[src/rtl/cond_eval_stage.sv]
// cond_eval_stage: resolves ARM condition codes against forwarded NZCV with S-instruction hazard tracking.
// Optional macro COND_FLUSH_EN adds a flush input that kills the output and clears pending writers.
module cond_eval_stage #(
  parameter int FLAGS_W = 4,
  parameter int PEND_W = 2
) (
  input  logic               clk,
  input  logic               reset,
`ifdef COND_FLUSH_EN
  input  logic               flush,
`endif
  input  logic               in_valid,
  input  logic [3:0]         in_cond,
  input  logic               in_sets_flags,
  output logic               in_ready,
  input  logic [FLAGS_W-1:0] cpsr_flags,
  input  logic [FLAGS_W-1:0] wb_set,
  input  logic [FLAGS_W-1:0] wb_flags,
  output logic               out_valid,
  output logic               out_pass,
  output logic               out_sets_flags,
  input  logic               out_ready
);
  logic [FLAGS_W-1:0] eff;
  logic [PEND_W-1:0]  pending, pend_next_base;
  logic [7:0]         base;
  logic               wb_any, hazard, full, accept, pass, kill;
  assign eff = (wb_set & wb_flags) | (~wb_set & cpsr_flags);
  assign wb_any = |wb_set;
  assign pend_next_base = pending - PEND_W'(wb_any && pending != '0);
  assign hazard = (pend_next_base != '0) && in_cond != 4'hE;
  assign full = in_sets_flags && pend_next_base == {PEND_W{1'b1}};
`ifdef COND_FLUSH_EN
  assign kill = flush;
`else
  assign kill = 1'b0;
`endif
  assign in_ready = (!out_valid || out_ready) && !hazard && !full && !kill;
  assign accept = in_valid && in_ready;
  // Codes come in complementary pairs: the even code picks a base term, the odd code inverts it.
  assign base = {1'b1, !eff[2] && (eff[3] == eff[0]), eff[3] == eff[0], eff[1] && !eff[2],
                 eff[0], eff[3], eff[1], eff[2]};
  assign pass = base[in_cond[3:1]] ^ in_cond[0];
  always_ff @(posedge clk or posedge reset) begin
    if (reset) begin
      out_valid      <= 1'b0;
      out_pass       <= 1'b0;
      out_sets_flags <= 1'b0;
      pending        <= '0;
    end else begin
      pending   <= kill ? '0 : pend_next_base + PEND_W'(accept && in_sets_flags && pass);
      out_valid <= !kill && (accept || (out_valid && !out_ready));
      if (accept) begin
        out_pass       <= pass;
        out_sets_flags <= in_sets_flags && pass;
      end
    end
  end
endmodule

[config.mk]
export PLATFORM = ihp-sg13g2
export DESIGN_NAME = cond_eval_stage
export DESIGN_NICKNAME = d
export VERILOG_FILES = /design/src/rtl/cond_eval_stage.sv
export SDC_FILE = /design/constraint.sdc
export NUM_CORES = 1
export LEC_CHECK = 0
export ABC_AREA = 1
export BUFFER_PORTS_ARGS = -buffer_cell sg13g2_buf_2
export CORE_AREA = 20 20 83 86
export CTS_CLUSTER_DIAMETER = 100
export DETAILED_ROUTE_END_ITERATION = 8
export DIE_AREA = 0 0 103 106
export PLACE_DENSITY_LB_ADDON = 0.15
export SLEW_MARGIN = 20
export SYNTH_ARGS = -nofsm -noshare
export SYNTH_HDL_FRONTEND = slang
export SYNTH_SLANG_ARGS = --single-unit
[constraint.sdc]
create_clock -name clk -period 1.1 [get_ports clk]
set_input_delay 0.22 -clock clk [delete_from_list [all_inputs] [get_ports clk]]
set_output_delay 0.22 -clock clk [all_outputs]
set_load 0.02 [all_outputs]
[ihp-sg13g2_excerpts/config.mk]
# From ihp-sg13g2/config.mk (excerpt)
# The design's config.mk overrides what is set with ?=.
export DONT_USE_CELLS += \
sg13g2_lgcp_1 \
sg13g2_sighold \
sg13g2_slgcp_1 \
sg13g2_dfrbp_2
export IO_PLACER_V ?= Metal2
export IO_PLACER_H ?= Metal3
export MIN_ROUTING_LAYER    ?= Metal2
export MAX_ROUTING_LAYER    ?= Metal5
[ihp-sg13g2_excerpts/tech.lef]
# From ihp-sg13g2/lef/sg13g2_tech.lef (excerpt)
LAYER Metal1
  TYPE ROUTING ;
  DIRECTION HORIZONTAL ;
  PITCH 0.42 ;
  WIDTH 0.16 ;
END Metal1
LAYER Metal2
  TYPE ROUTING ;
  DIRECTION VERTICAL ;
  PITCH 0.48 ;
  WIDTH 0.20 ;
END Metal2
LAYER Metal3
  TYPE ROUTING ;
  DIRECTION HORIZONTAL ;
  PITCH 0.42 ;
  WIDTH 0.20 ;
END Metal3
LAYER Metal4
  TYPE ROUTING ;
  DIRECTION VERTICAL ;
  PITCH 0.48 ;
  WIDTH 0.20 ;
END Metal4
LAYER Metal5
  TYPE ROUTING ;
  DIRECTION HORIZONTAL ;
  PITCH 0.42 ;
  WIDTH 0.20 ;
END Metal5
# From ihp-sg13g2/lef/sg13g2_stdcell.lef (excerpt)
SITE CoreSite
  CLASS CORE ;
  SIZE 0.48 BY 3.78 ;
END CoreSite
[ihp-sg13g2_excerpts/setRC.tcl]
# From ihp-sg13g2/setRC.tcl (excerpt)
# kohm/um and pF/um, for estimates until the routed wires are extracted.
set_layer_rc -layer Metal2 -resistance 2.53519E-03 -capacitance 1.69121E-04
set_layer_rc -layer Metal3 -resistance 1.54329E-03 -capacitance 1.82832E-04
set_layer_rc -layer Metal4 -resistance 6.31424E-04 -capacitance 1.66454E-04
set_layer_rc -layer Metal5 -resistance 6.84051E-04 -capacitance 8.57431E-05
set_wire_rc -signal -resistance 2.07259E-03 -capacitance 1.73072E-04
set_wire_rc -clock -resistance 2.48603E-03 -capacitance 1.44812E-04
[ihp-sg13g2_excerpts/cells.lib]
/* An excerpt, not the whole library; the values are those that the flow read. It holds, for a
   selection of cell families, the type with the most total area after synthesis of run 1. It also
   covers part of the worst setup path after synthesis of run 1. Delay tables are given for some
   arcs of that path, cut to the rows and columns near its slews and loads. Further tables are
   examples, with their first few index points only. Other cells, attributes and tables are omitted.
   */
/* ihp-sg13g2/lib/sg13g2_stdcell_typ_1p20V_25C.lib */
library (sg13g2_stdcell_typ_1p20V_25C) {
  delay_model : table_lookup;
  capacitive_load_unit (1,pf);
  leakage_power_unit : "1pW";
  time_unit : "1ns";
  voltage_unit : "1V";
  nom_temperature : 25;
  nom_voltage : 1.2;
  operating_conditions (sg13g2_stdcell_typ_1p20V_25C) {
    process : 1;
    temperature : 25;
    voltage : 1.2;
  }
  lu_table_template (TIMING_DELAY_7x7ds1) {
    variable_1 : input_net_transition;
    variable_2 : total_output_net_capacitance;
  }
  power_lut_template (passive_POWER_7x1ds1) {
    variable_1 : input_transition_time;
  }
  cell (sg13g2_a21oi_1) {
    area : 9.072;
    pin (Y) {
      direction : "output";
      function : "!((A1*A2)+B1)";
      timing () {
        related_pin : "A1";
        timing_sense : negative_unate;
        timing_type : combinational;
        cell_fall (TIMING_DELAY_7x7ds1) {
          index_1 ("0.0186, 0.0966");
          index_2 ("0.001, 0.0234");
          values ( \
            "0.0394872, 0.134277", \
            "0.0686326, 0.176287" \
          );
        }
      }
    }
    pin (A1) {
      direction : "input";
      capacitance : 0.00301392;
    }
    pin (A2) {
      direction : "input";
      capacitance : 0.00304949;
    }
    pin (B1) {
      direction : "input";
      capacitance : 0.00287829;
    }
  }
  cell (sg13g2_and2_1) {
    area : 9.072;
    pin (X) {
      direction : "output";
      function : "(A*B)";
      timing () {
        related_pin : "A";
        timing_sense : positive_unate;
        timing_type : combinational;
        cell_rise (TIMING_DELAY_7x7ds1) {
          index_1 ("0.0966, 0.174");
          index_2 ("0.001, 0.0234");
          values ( \
            "0.0984872, 0.168245", \
            "0.119611, 0.190195" \
          );
        }
      }
    }
    pin (A) {
      direction : "input";
      capacitance : 0.00254256;
    }
    pin (B) {
      direction : "input";
      capacitance : 0.00253612;
    }
  }
  cell (sg13g2_dfrbpq_1) {
    area : 48.9888;
    cell_leakage_power : 510.516;
    pin (Q) {
      direction : "output";
      function : "IQ";
    }
    pin (CLK) {
      direction : "input";
      capacitance : 0.00276968;
      internal_power () {
        rise_power (passive_POWER_7x1ds1) {
          index_1 ("0.0186, 0.0966");
          values ( \
            "0.0110468, 0.0106605" \
          );
        }
      }
    }
    pin (D) {
      direction : "input";
      capacitance : 0.00141962;
    }
    pin (RESET_B) {
      direction : "input";
      capacitance : 0.00508666;
    }
    ff (IQ,IQN) {
      clear : "RESET_B'";
      clocked_on : "CLK";
      next_state : "D";
    }
  }
  cell (sg13g2_inv_1) {
    area : 5.4432;
    cell_leakage_power : 63.0032;
    pin (Y) {
      direction : "output";
      function : "!(A)";
      timing () {
        related_pin : "A";
        timing_sense : negative_unate;
        timing_type : combinational;
        cell_fall (TIMING_DELAY_7x7ds1) {
          index_1 ("0.0186, 0.0966, 0.174");
          index_2 ("0.001, 0.0234");
          values ( \
            "0.0198838, 0.0721482", \
            "0.0396842, 0.11785", \
            "0.0504068, 0.151895" \
          );
        }
      }
    }
    pin (A) {
      direction : "input";
      capacitance : 0.00286745;
    }
  }
  cell (sg13g2_nand2_1) {
    area : 7.2576;
    cell_leakage_power : 81.2456;
    pin (Y) {
      direction : "output";
      function : "!(A*B)";
      timing () {
        related_pin : "A";
        timing_sense : negative_unate;
        timing_type : combinational;
        cell_rise (TIMING_DELAY_7x7ds1) {
          index_1 ("0.0186, 0.0966");
          index_2 ("0.001, 0.0234");
          values ( \
            "0.022718, 0.0868603", \
            "0.0437056, 0.129513" \
          );
        }
      }
    }
    pin (A) {
      direction : "input";
      capacitance : 0.00288593;
    }
    pin (B) {
      direction : "input";
      capacitance : 0.00297812;
    }
  }
  cell (sg13g2_nor2_2) {
    area : 10.8864;
    pin (Y) {
      direction : "output";
      function : "!(A+B)";
      timing () {
        related_pin : "A";
        timing_sense : negative_unate;
        timing_type : combinational;
        cell_rise (TIMING_DELAY_7x7ds1) {
          index_1 ("0.0186, 0.0966, 0.174");
          index_2 ("0.001, 0.0234");
          values ( \
            "0.0393946, 0.106203", \
            "0.0627281, 0.136898", \
            "0.0745904, 0.16073" \
          );
        }
      }
    }
    pin (A) {
      direction : "input";
      capacitance : 0.00580332;
    }
    pin (B) {
      direction : "input";
      capacitance : 0.00560432;
    }
  }
  cell (sg13g2_o21ai_1) {
    area : 9.072;
    cell_leakage_power : 126.64;
    pin (Y) {
      direction : "output";
      function : "!((A1+A2)*B1)";
    }
    pin (A1) {
      direction : "input";
      capacitance : 0.00337155;
    }
    pin (A2) {
      direction : "input";
      capacitance : 0.0033406;
    }
    pin (B1) {
      direction : "input";
      capacitance : 0.00320963;
    }
  }
}
The excerpt's cells in the synthesized netlist of run 1
Cells by type: dfrbpq_1 (number 5, area 244.9 sq um); nand2_1 (number 33, area 239.5 sq um); inv_1 (number 15, area 81.6 sq um); o21ai_1 (number 4, area 36.3 sq um); nor2_2 (number 3, area 32.7 sq um); a21oi_1 (number 3, area 27.2 sq um); and2_1 (number 2, area 18.1 sq um); other types (10) (number 19, area 194.1 sq um); total (number 84, area 874.5 sq um).

Cell delays on the worst setup path before layout of run 1
Ideal clock, no wire load.

Kind: input -> register. Arrival at the input port: 0.2200 ns.

Arcs: inv_1 (timing arc A to Y, transitions rise to fall, input slew 0.0000 ns, fanout 2, load 0.0058 pF, arc delay 0.0249 ns, arrival at the output 0.2449 ns); nand3_1 (timing arc B to Y, transitions fall to rise, input slew 0.0206 ns, fanout 2, load 0.0087 pF, arc delay 0.0522 ns, arrival at the output 0.2971 ns); nor2_2 (timing arc B to Y, transitions rise to fall, input slew 0.0543 ns, fanout 1, load 0.0056 pF, arc delay 0.0360 ns, arrival at the output 0.3331 ns); inv_2 (timing arc A to Y, transitions fall to rise, input slew 0.0247 ns, fanout 3, load 0.0098 pF, arc delay 0.0323 ns, arrival at the output 0.3654 ns); a21oi_1 (timing arc A1 to Y, transitions rise to fall, input slew 0.0284 ns, fanout 1, load 0.0058 pF, arc delay 0.0640 ns, arrival at the output 0.4294 ns); nor2_2 (timing arc A to Y, transitions fall to rise, input slew 0.0557 ns, fanout 2, load 0.0225 pF, arc delay 0.1181 ns, arrival at the output 0.5475 ns); and2_1 (timing arc A to X, transitions rise to rise, input slew 0.1127 ns, fanout 1, load 0.0039 pF, arc delay 0.1118 ns, arrival at the output 0.6593 ns); buf_4 (timing arc A to X, transitions rise to rise, input slew 0.0328 ns, fanout 6, load 0.0203 pF, arc delay 0.0942 ns, arrival at the output 0.7536 ns); nand3_1 (timing arc C to Y, transitions rise to fall, input slew 0.0380 ns, fanout 2, load 0.0060 pF, arc delay 0.0938 ns, arrival at the output 0.8474 ns); nand2_1 (timing arc A to Y, transitions fall to rise, input slew 0.0802 ns, fanout 1, load 0.0029 pF, arc delay 0.0463 ns, arrival at the output 0.8937 ns); nand2_1 (timing arc A to Y, transitions rise to fall, input slew 0.0359 ns, fanout 1, load 0.0014 pF, arc delay 0.0371 ns, arrival at the output 0.9308 ns).

Data arrival time: 0.9308 ns. Required time: 0.9806 ns. Path slack: 0.0498 ns.

==> results of run 1 <==
[timing repair]
| item | CTS | global route |
|---|---|---|
| setup buffers | 4 | 0 |
| hold endpoints to repair | 0 | 0 |
| gates resized for setup | 1 | 13 |
| setup endpoints to repair | 1 | 4 |
| pin swaps | 2 | 10 |
| hold buffers | 0 | 0 |
[tightest hold or removal path, cell delays in order]
cell and delay [ns]:
buf_2 0.08, nand4_1 0.05, nand2_1 0.04
[worst max path at each step]
stage	start	end	slack, ns	cells past startpoint
floorplan	wb_set[2]	pending[0]$_DFF_PP0_	0.05	11
global placement	in_cond[2]	pending[0]$_DFF_PP0_	-0.05	12
detailed placement	wb_set[0]	pending[0]$_DFF_PP0_	-0.08	15
CTS	wb_set[0]	in_ready	0.03	8
global route	wb_set[1]	in_ready	-0.007	8
finish	wb_set[1]	in_ready	0.07	8
[final cells by class]
class	count	area, um2	share of cell area
Clock buffer	3	27.2	0.0216
Multi-Input combinational cell	61	543	0.430
Timing Repair Buffer	32	341	0.270
Clock inverter	1	5.44	0.00431
Sequential cell	5	245	0.194
Inverter	17	102	0.0805
[registers in the layout, summed over array words and instances, names as in the netlist]
register and flops:
pending 2, out_pass 1, out_valid 1, out_sets_flags 1
[where the power goes]
group	total [mW]	internal (mW)	switching [mW]
Sequential	0.275	0.269	0.00546
Clock	0.103	0.0562	0.0463
Combinational	0.150	0.0771	0.0729
[cell families (layout without fill, tap and decap cells)]
| family | count (synthesis) | in the layout | share of synthesized area |
|---|---|---|---|
| simple gates | 52 | 52 | 0.483 |
| buf+inv | 18 | 53 | 0.127 |
| compound gates | 7 | 7 | 0.0726 |
| flops | 5 | 5 | 0.280 |
| xor+xnor | 1 | 1 | 0.0166 |
| mux | 1 | 1 | 0.0207 |
[routing by layer]
metal	vias up	track usage
Metal1	331	-
Metal2	224	0.0782
Metal3	0	0.0434
Metal4	0	0
Metal5	-	0
[per-stage QoR]
step                       util  instances
final                     0.335        119
after global routing      0.335        119
after CTS                 0.313        119
after detailed placement  0.295        112
after global placement    0.295        112
after floorplan               -         84
[placed cells by master (no fill, tap or decap)]
master / synthesis / layout
nand3b_1: 1 / 1
buf_8: 0 / 2
inv_1: 15 / 15
nand2_2: 0 / 6
mux2_1: 1 / 1
o21ai_1: 4 / 4
buf_16: 0 / 1
nor2_2: 3 / 3
nand3_1: 4 / 4
buf_1: 0 / 8
nand2b_1: 3 / 3
nand2_1: 33 / 27
inv_4: 0 / 1
nor2b_1: 1 / 1
inv_2: 2 / 2
and2_1: 2 / 1
and2_2: 0 / 1
a21oi_1: 3 / 3
buf_2: 0 / 24
dfrbpq_1: 5 / 5
nand4_1: 3 / 3
nor2_1: 2 / 2
xor2_1: 1 / 1
==> impl_metrics.tcl, run 1 <==
set metrics [dict create \
    status "complete, no violations" \
    areaGrowthSynthToFinish_pct 44.4 \
    worstSetupEndpointType "output port" \
    synth_fp_nets 105 \
    cts_max_level 1 \
    syn_avg_cell_area_um2 10.4 \
    yosysTopAreaCell "dfrbpq_1" \
    cts_tree "built" \
    worstHoldEndpoint "pending[0]$_DFF_PP0_" \
    fp.dieH_um 106 \
    synth_top_area_share 0.280 \
    arrival_ns 0.81 \
    nets 141 \
    tightest_slew_ns 0.164 \
    clock_path_buffers 2 \
    grt_overflow 0 \
    hold_violations 0 \
    fin_crit_ns 1.03 \
    pre_cts_ws_ns -0.0788 \
    fin_setup_tns_ns 0 \
    wl_metal2_um 1170 \
    final_max_slew_viol_count 0 \
    postSynthCellCount 84 \
    antenna_found_initial 0 \
    row_count 16 \
    wl_metal3_um 926 \
    slew_headroom 0.934 \
    gp_congestion 0.510 \
    grt_pass1_vias 584 \
    fin_ws_ns 0.0690 \
    irDropWorstVdd_v 0.00152 \
    die_w_um 103 \
    drv_fanout 0 \
    slowest_delay_ns 0.12 \
    clock_sinks 5 \
    skew_ns 0.00205 \
    synthFlopType "dfrbpq_1" \
    io_pins 25 \
    grt_pass1_wl_um 3520 \
    crit_chain "buf_16, nor2_2, nand3_1, nor2_2, inv_2, o21ai_1, nor2_2, buf_8" \
    startpoint_type "primary input" \
    final_antenna_net_count 0 \
    grt_max_degree 7 \
    viasPerCell 4.66 \
    cp.required_ns 0.88 \
    ys_seq_area_frac 0.280 \
    drive_gt1_frac 0.336 \
    cpMostUsedCell "nor2_2" \
    worstPathMaxFanout 3 \
    ys_ff_latch 5 \
    place_area_um2 1110 \
    numCtsBuffers 3 \
    initial_core_util 0.232 \
    rsz0062_at_grt "yes" \
    wl_per_cell_um 17.6 \
    cap_viol_max_count 0 \
    n_tap_cell 0 \
    finalSetupViolations 0 \
    drc 0 \
    whs_path_depth 3 \
    yosys-top-cells-area "dfrbpq_1 28%, nand2_1 27%, inv_1 9.3%, nand3_1 4.1%, o21ai_1 4.1%" \
    p_leak_nw 159 \
    cp_num_buf_inv 3 \
    power_density_nw_per_um2 417 \
    synth_cell_type_count 17 \
    port_buffers 24 \
    nFillCells 286 \
    report.power.total_uw 527 \
    fin_area_um2 1260 \
    path_clk_slew_ns 0.04 \
    dp_hpwl_um 1770 \
    drtPass1Iterations 4 \
    min_path_type "in2reg" \
    crit_family "simple AND/OR/NAND/NOR gates" \
    core_area_um2 3770 \
    syn-cell-area_um2 875 \
    synth_common_cells "33 x nand2_1, 15 x inv_1, 5 x dfrbpq_1" \
    whs_ns 0.271 \
    timing.rr.end "pending[0]$_DFF_PP0_" \
    yosysMostFrequentCell "nand2_1" \
    worstSkewPairLatency_ns 0.14 \
    routed-wl-metal4_um 0 \
    worst_path_max_delay_cell "nand3_1" \
    rr_worst_depth 9 \
    timing.rr.start "pending[0]$_DFF_PP0_" \
    synth_warnings 1 \
    drt_iter0_drc 9 \
    topRoutingLayerUsed "Metal3" \
    fmax_ghz 0.970 \
    clockRootBuffer "buf_2" \
    via_count 555 \
    gr-usage-all-layers 0.0291 \
    ff2ff_setup_slack_ns 0.14 \
    dieArea_um2 10900 \
    diodes 0 \
    worstHoldStart "in_sets_flags" \
    finalCritPeriodShare 0.937 \
    path_class "in2out" \
    drt-total-wl_um 2090 \
]
No activity file was read; power rests on OpenSTA's default activity.
==> run 2, diff against run 1 <==
--- a/config.mk
+++ b/config.mk
@@ -12,6 +12,7 @@
 export DETAILED_ROUTE_END_ITERATION = 8
 export DIE_AREA = 0 0 103 106
 export PLACE_DENSITY_LB_ADDON = 0.15
+export REMOVE_ABC_BUFFERS = 1
 export SLEW_MARGIN = 20
 export SYNTH_ARGS = -nofsm -noshare
 export SYNTH_HDL_FRONTEND = slang
==> impl_metrics.tcl, run 2 (same netlist as run 1, synthesis figures left out) <==
set metrics [dict create \
    dp_hpwl_um 1780 \
    arrival_ns 0.81 \
    ff2ff_setup_slack_ns 0.12 \
    nets 140 \
    diodes 0 \
    skew_ns 0.000331 \
    rsz0062_at_grt "yes" \
    initial_core_util 0.232 \
    p_leak_nw 161 \
    cap_viol_max_count 0 \
    fp.dieH_um 106 \
    drt_iter0_drc 12 \
    whs_path_depth 3 \
    via_count 540 \
    timing.rr.end "pending[0]$_DFF_PP0_" \
    finalSetupViolations 0 \
    wl_per_cell_um 17.5 \
    io_pins 25 \
    whs_ns 0.273 \
    path_class "in2out" \
    antenna_found_initial 0 \
    grt_overflow 0 \
    gr-usage-all-layers 0.0291 \
    path_clk_slew_ns 0.04 \
    finalCritPeriodShare 0.938 \
    crit_chain "buf_16, nor2_2, nand3_1, nor2_2, inv_2, o21ai_1, nor2_2, buf_8" \
    clock_path_buffers 2 \
    gp_congestion 0.500 \
    cp.required_ns 0.88 \
    core_area_um2 3770 \
    drc 0 \
    slowest_delay_ns 0.11 \
    slew_headroom 0.936 \
    power_density_nw_per_um2 413 \
    hold_violations 0 \
    drt-total-wl_um 2070 \
    final_antenna_net_count 0 \
    dieArea_um2 10900 \
    clock_sinks 5 \
    worstSetupEndpointType "output port" \
    fmax_ghz 0.969 \
    numCtsBuffers 3 \
    cts_tree "built" \
    grt_pass1_wl_um 3480 \
    fin_crit_ns 1.03 \
    status "complete, no violations" \
    largest_register "pending" \
    cpMostUsedCell "nor2_2" \
    drive_gt1_frac 0.305 \
    startpoint_type "primary input" \
    final_max_slew_viol_count 0 \
    irDropWorstVdd_v 0.000678 \
    areaGrowthSynthToFinish_pct 46.5 \
    worstSkewPairLatency_ns 0.14 \
    cts_max_level 1 \
    port_buffers 24 \
    worst_path_max_delay_cell "nand3_1" \
    n_tap_cell 0 \
    min_path_type "in2reg" \
    crit_family "simple AND/OR/NAND/NOR gates" \
    mostFrequentLayoutCells "31 x nand2_1, 23 x buf_2, 14 x inv_1" \
    drtPass1Iterations 3 \
    largest_reg_flops 2 \
    layout_commonest_cell "nand2_1" \
    final_core_util 0.339 \
    cts_hold_buf 0 \
    rr_worst_depth 9 \
    worstHoldStart "in_sets_flags" \
    worstHoldEndpoint "pending[1]$_DFF_PP0_" \
    timing.rr.start "pending[0]$_DFF_PP0_" \
    clockRootBuffer "buf_2" \
    grt_pass1_vias 579 \
    drv_fanout 0 \
    cp_num_buf_inv 3 \
    die_w_um 103 \
    grt_max_degree 7 \
    row_count 16 \
    tightest_slew_ns 0.160 \
    worstPathMaxFanout 4 \
    viasPerCell 4.58 \
]
run 2: changes by cell type in the layout (fill, tap and decap cells not counted):
cell	previous run	this run
nand2_1	27	31
nand2_2	6	2
and2_1	1	2
and2_2	1	0
buf_1	8	7
buf_16	1	2
buf_2	24	23
inv_1	15	14
inv_4	1	2
run 2: worst max path at each step:
stage,to,depth (start not counted),startpoint
3_5_place_dp,pending[0]$_DFF_PP0_,10,wb_set[1]
4_1_cts,in_ready,8,wb_set[0]
2_1_floorplan,pending[0]$_DFF_PP0_,10,wb_set[2]
3_3_place_gp,pending[0]$_DFF_PP0_,11,wb_set[1]
6_report,in_ready,8,wb_set[0]
5_1_grt,pending[0]$_DFF_PP0_,12,cpsr_flags[1]
run 2: repair_timing:
| action | CTS | global route |
|---|---|---|
| setup buffers | 0 | 1 |
| gates resized for setup | 0 | 12 |
| endpoints found under the setup margin | 0 | 3 |
| hold endpoints to repair | 0 | 0 |
run 2: cell type report:
type	instances	area (um2)
clock inverter	1	5.44
inverter	17	107
sequential	5	245
fill	268	2490
timing repair buffer	31	370
clock buffer	3	27.2
multi-input combinational	61	526
run 2: worst reg2reg max path, delay by kind of cell, from the launching register on:
family / cells / stage delay (ns)
and+or+nand+nor: 6 / 0.53
DFF: 1 / 0.18
buffers and inverters: 2 / 0.09
AOI/OAI and AO/OA: 1 / 0.07
run 2: report_power, final:
part	internal [mW]	switching (mW)
combinational	0.0816	0.0722
clock	0.0561	0.0447
sequential	0.269	0.00547
run 2: through the flow:
stage	cell area [um2]	cells	setup slack, ns	setup TNS (ns)	power [mW]
finish	1280	118	0.0680	0	0.529
global route	1280	118	-0.0334	-0.0456	0.561
CTS	1150	117	0.0285	0	0.510
detailed placement	1120	113	-0.108	-0.280	0.409
global placement	1120	113	-0.0721	-0.216	0.409
floorplan	860	83	0.0733	0	0.347
run 2: metal layers:
metal   wire, um  global-route usage  share of wire  up-vias
Metal5         0                   0              0        -
Metal3       824              0.0411           0.40        2
Metal4         4                   0         0.0019        0
Metal2      1240              0.0814           0.60      210
Metal1         -                   -              -      328
==> run 3, diff against run 2 <==
--- a/config.mk
+++ b/config.mk
@@ -5,13 +5,13 @@
 export SDC_FILE = /design/constraint.sdc
 export NUM_CORES = 1
 export LEC_CHECK = 0
-export ABC_AREA = 1
 export BUFFER_PORTS_ARGS = -buffer_cell sg13g2_buf_2
 export CORE_AREA = 20 20 83 86
 export CTS_CLUSTER_DIAMETER = 100
 export DETAILED_ROUTE_END_ITERATION = 8
 export DIE_AREA = 0 0 103 106
 export PLACE_DENSITY_LB_ADDON = 0.15
+export RECOVER_POWER = 100
 export REMOVE_ABC_BUFFERS = 1
 export SLEW_MARGIN = 20
 export SYNTH_ARGS = -nofsm -noshare
==> impl_metrics.tcl, run 3 <==
set metrics [dict create \
    status "finished, violations left" \
    drt-total-wl_um 2260 \
    drt_iter0_drc 16 \
    worstSetupEndpointType "output port" \
    synth_common_cells "7 x mux2_1, 5 x a21o_1, 5 x dfrbpq_1, 5 x inv_1, 5 x nand2_1" \
    port_buffers 24 \
    ys_seq_area_frac 0.296 \
    fin_ws_ns -0.0887 \
    dp_hpwl_um 1880 \
    wl_per_cell_um 19.8 \
    syn-cell-area_um2 827 \
    timing.rr.start "pending[0]$_DFF_PP0_" \
    yosysMostFrequentCell "mux2_1" \
    mostFrequentLayoutCells "28 x buf_1, 23 x buf_2, 7 x mux2_1" \
    wl_metal2_um 1330 \
    wl_metal3_um 920 \
    regArea_um2 245 \
    antenna_found_initial 0 \
    finalCritPeriodShare 1.08 \
    final_antenna_net_count 0 \
    tightest_slew_ns 0.208 \
    drv_fanout 0 \
    skew_ns 0.00744 \
    yosysTopAreaCell "dfrbpq_1" \
    initial_core_util 0.219 \
    routed-wl-metal4_um 6 \
    diodes 0 \
    layout_commonest_cell "buf_1" \
    fin_area_um2 1420 \
    io_pins 25 \
    largest_register "pending" \
    fmax_ghz 0.841 \
    postSynthCellCount 58 \
    grt_pass1_wl_um 3840 \
    final_core_util 0.375 \
    place_area_um2 1210 \
    gr-usage-all-layers 0.0322 \
    startpoint_type "primary input" \
    fin_crit_ns 1.19 \
    synth_top_area_share 0.296 \
    failed_checks "negative setup slack" \
    worstSkewPairLatency_ns 0.15 \
    p_leak_nw 154 \
    layout.cells.non_filler 114 \
    worstPathMaxFanout 3 \
    min_path_type "in2reg" \
    largest_reg_flops 2 \
    worstHoldStart "out_ready" \
    ff2ff_setup_slack_ns 0.12 \
    whs_path_depth 3 \
    synthFlopType "dfrbpq_1" \
    multi_input_area_um2 568 \
    power_density_nw_per_um2 388 \
    arrival_ns 0.97 \
    rsz0062_at_grt "yes" \
    cts_tree "built" \
    fp.dieH_um 106 \
    drc 0 \
    ys_ff_latch 5 \
    gp_congestion 0.546 \
    path_class "in2out" \
    dieArea_um2 10900 \
    report.power.total_uw 549 \
    yosys-top-cells-area "dfrbpq_1 30%, mux2_1 15%, a21o_1 7.7%, a221oi_1 5.3%, a21oi_1 4.4%" \
    rr_worst_depth 6 \
    row_count 16 \
    nets 136 \
    via_count 561 \
    irDropWorstVdd_v 0.00198 \
    path_clk_slew_ns 0.03 \
    n_tap_cell 0 \
    grt_max_degree 6 \
    die_w_um 103 \
    grt_pass1_vias 637 \
    finalSetupViolations 5 \
    fin_setup_tns_ns -0.234 \
    hold_violations 0 \
    drtPass1Iterations 4 \
    synth_cell_type_count 20 \
    nFillCells 261 \
    clockRootBuffer "buf_2" \
    clock_path_buffers 2 \
    dp.cells 105 \
    cp.required_ns 0.88 \
    timing.rr.end "out_pass$_DFFE_PP0P_" \
    areaGrowthSynthToFinish_pct 71.3 \
    core_area_um2 3770 \
    numCtsBuffers 3 \
    cap_viol_max_count 0 \
    worstHoldEndpoint "out_valid$_DFF_PP0_" \
    synth_warnings 1 \
    syn_avg_cell_area_um2 14.3 \
    viasPerCell 4.92 \
    drive_gt1_frac 0.298 \
    final_max_slew_viol_count 0 \
    grt_overflow 0 \
    slew_headroom 0.917 \
    clock_sinks 5 \
    cts_max_level 1 \
    cts_hold_buf 0 \
]
run 3: repair_timing:
action / 4_1_cts / 5_1_grt
resized for setup: 8 / 3
pin swaps: 8 / 5
setup buffers: 4 / 2
setup endpoints to repair: 5 / 6
cloned: 0 / 0
run 3: cells by family after synthesis:
| logic type | Yosys count | synth area share |
|---|---|---|
| and+or+nand+nor | 25 | 0.287 |
| AOI/OAI and AO/OA | 14 | 0.195 |
| muxes | 7 | 0.154 |
| DFF | 5 | 0.296 |
| buffers and inverters | 5 | 0.0329 |
| xor gates and xnor gates | 2 | 0.0351 |
run 3: routing by layer:
layer	GRT usage	share of wire	vias to the layer above
Metal3	0.0474	0.41	2
Metal5	0	0	-
Metal2	0.0874	0.59	236
Metal1	-	-	323
Metal4	0	0.0027	0
run 3: worst max path at each step:
stage | start | endpoint | slack [ns]
2_1_floorplan | in_cond[3] | out_pass$_DFFE_PP0P_ | -0.22
3_3_place_gp | wb_set[0] | pending[0]$_DFF_PP0_ | -0.21
3_5_place_dp | wb_set[0] | out_sets_flags$_DFFE_PP0P_ | -0.22
4_1_cts | wb_set[1] | in_ready | -0.11
5_1_grt | wb_set[3] | in_ready | -0.15
6_report | wb_set[3] | in_ready | -0.09
run 3: critical path, cell delays in order:
cell and delay (ns):
buf_16 0.06, buf_1 0.07, nor4_2 0.15, and2_2 0.15
a21o_1 0.10, a221oi_1 0.09, buf_2 0.13
run 3: report_power, final:
group	switching, mW	internal (mW)
combinational	0.0715	0.0971
clock	0.0499	0.0563
sequential	0.00563	0.269
total	0.127	0.422
run 3: cell type report:
cell class                      count  area share
Clock buffer                        3      0.0192
Clock inverter                      1     0.00384
Inverter                            5      0.0192
Multi-Input combinational cell     48       0.401
Sequential cell                     5       0.173
Timing Repair Buffer               52       0.384
run 3: through the flow:
stage	setup slack [ns]	hold slack [ns]
after floorplan	-0.221	0.297
after global placement	-0.205	0.299
after detailed placement	-0.223	0.304
after CTS	-0.110	0.307
after global routing	-0.155	0.310
final	-0.0887	0.298
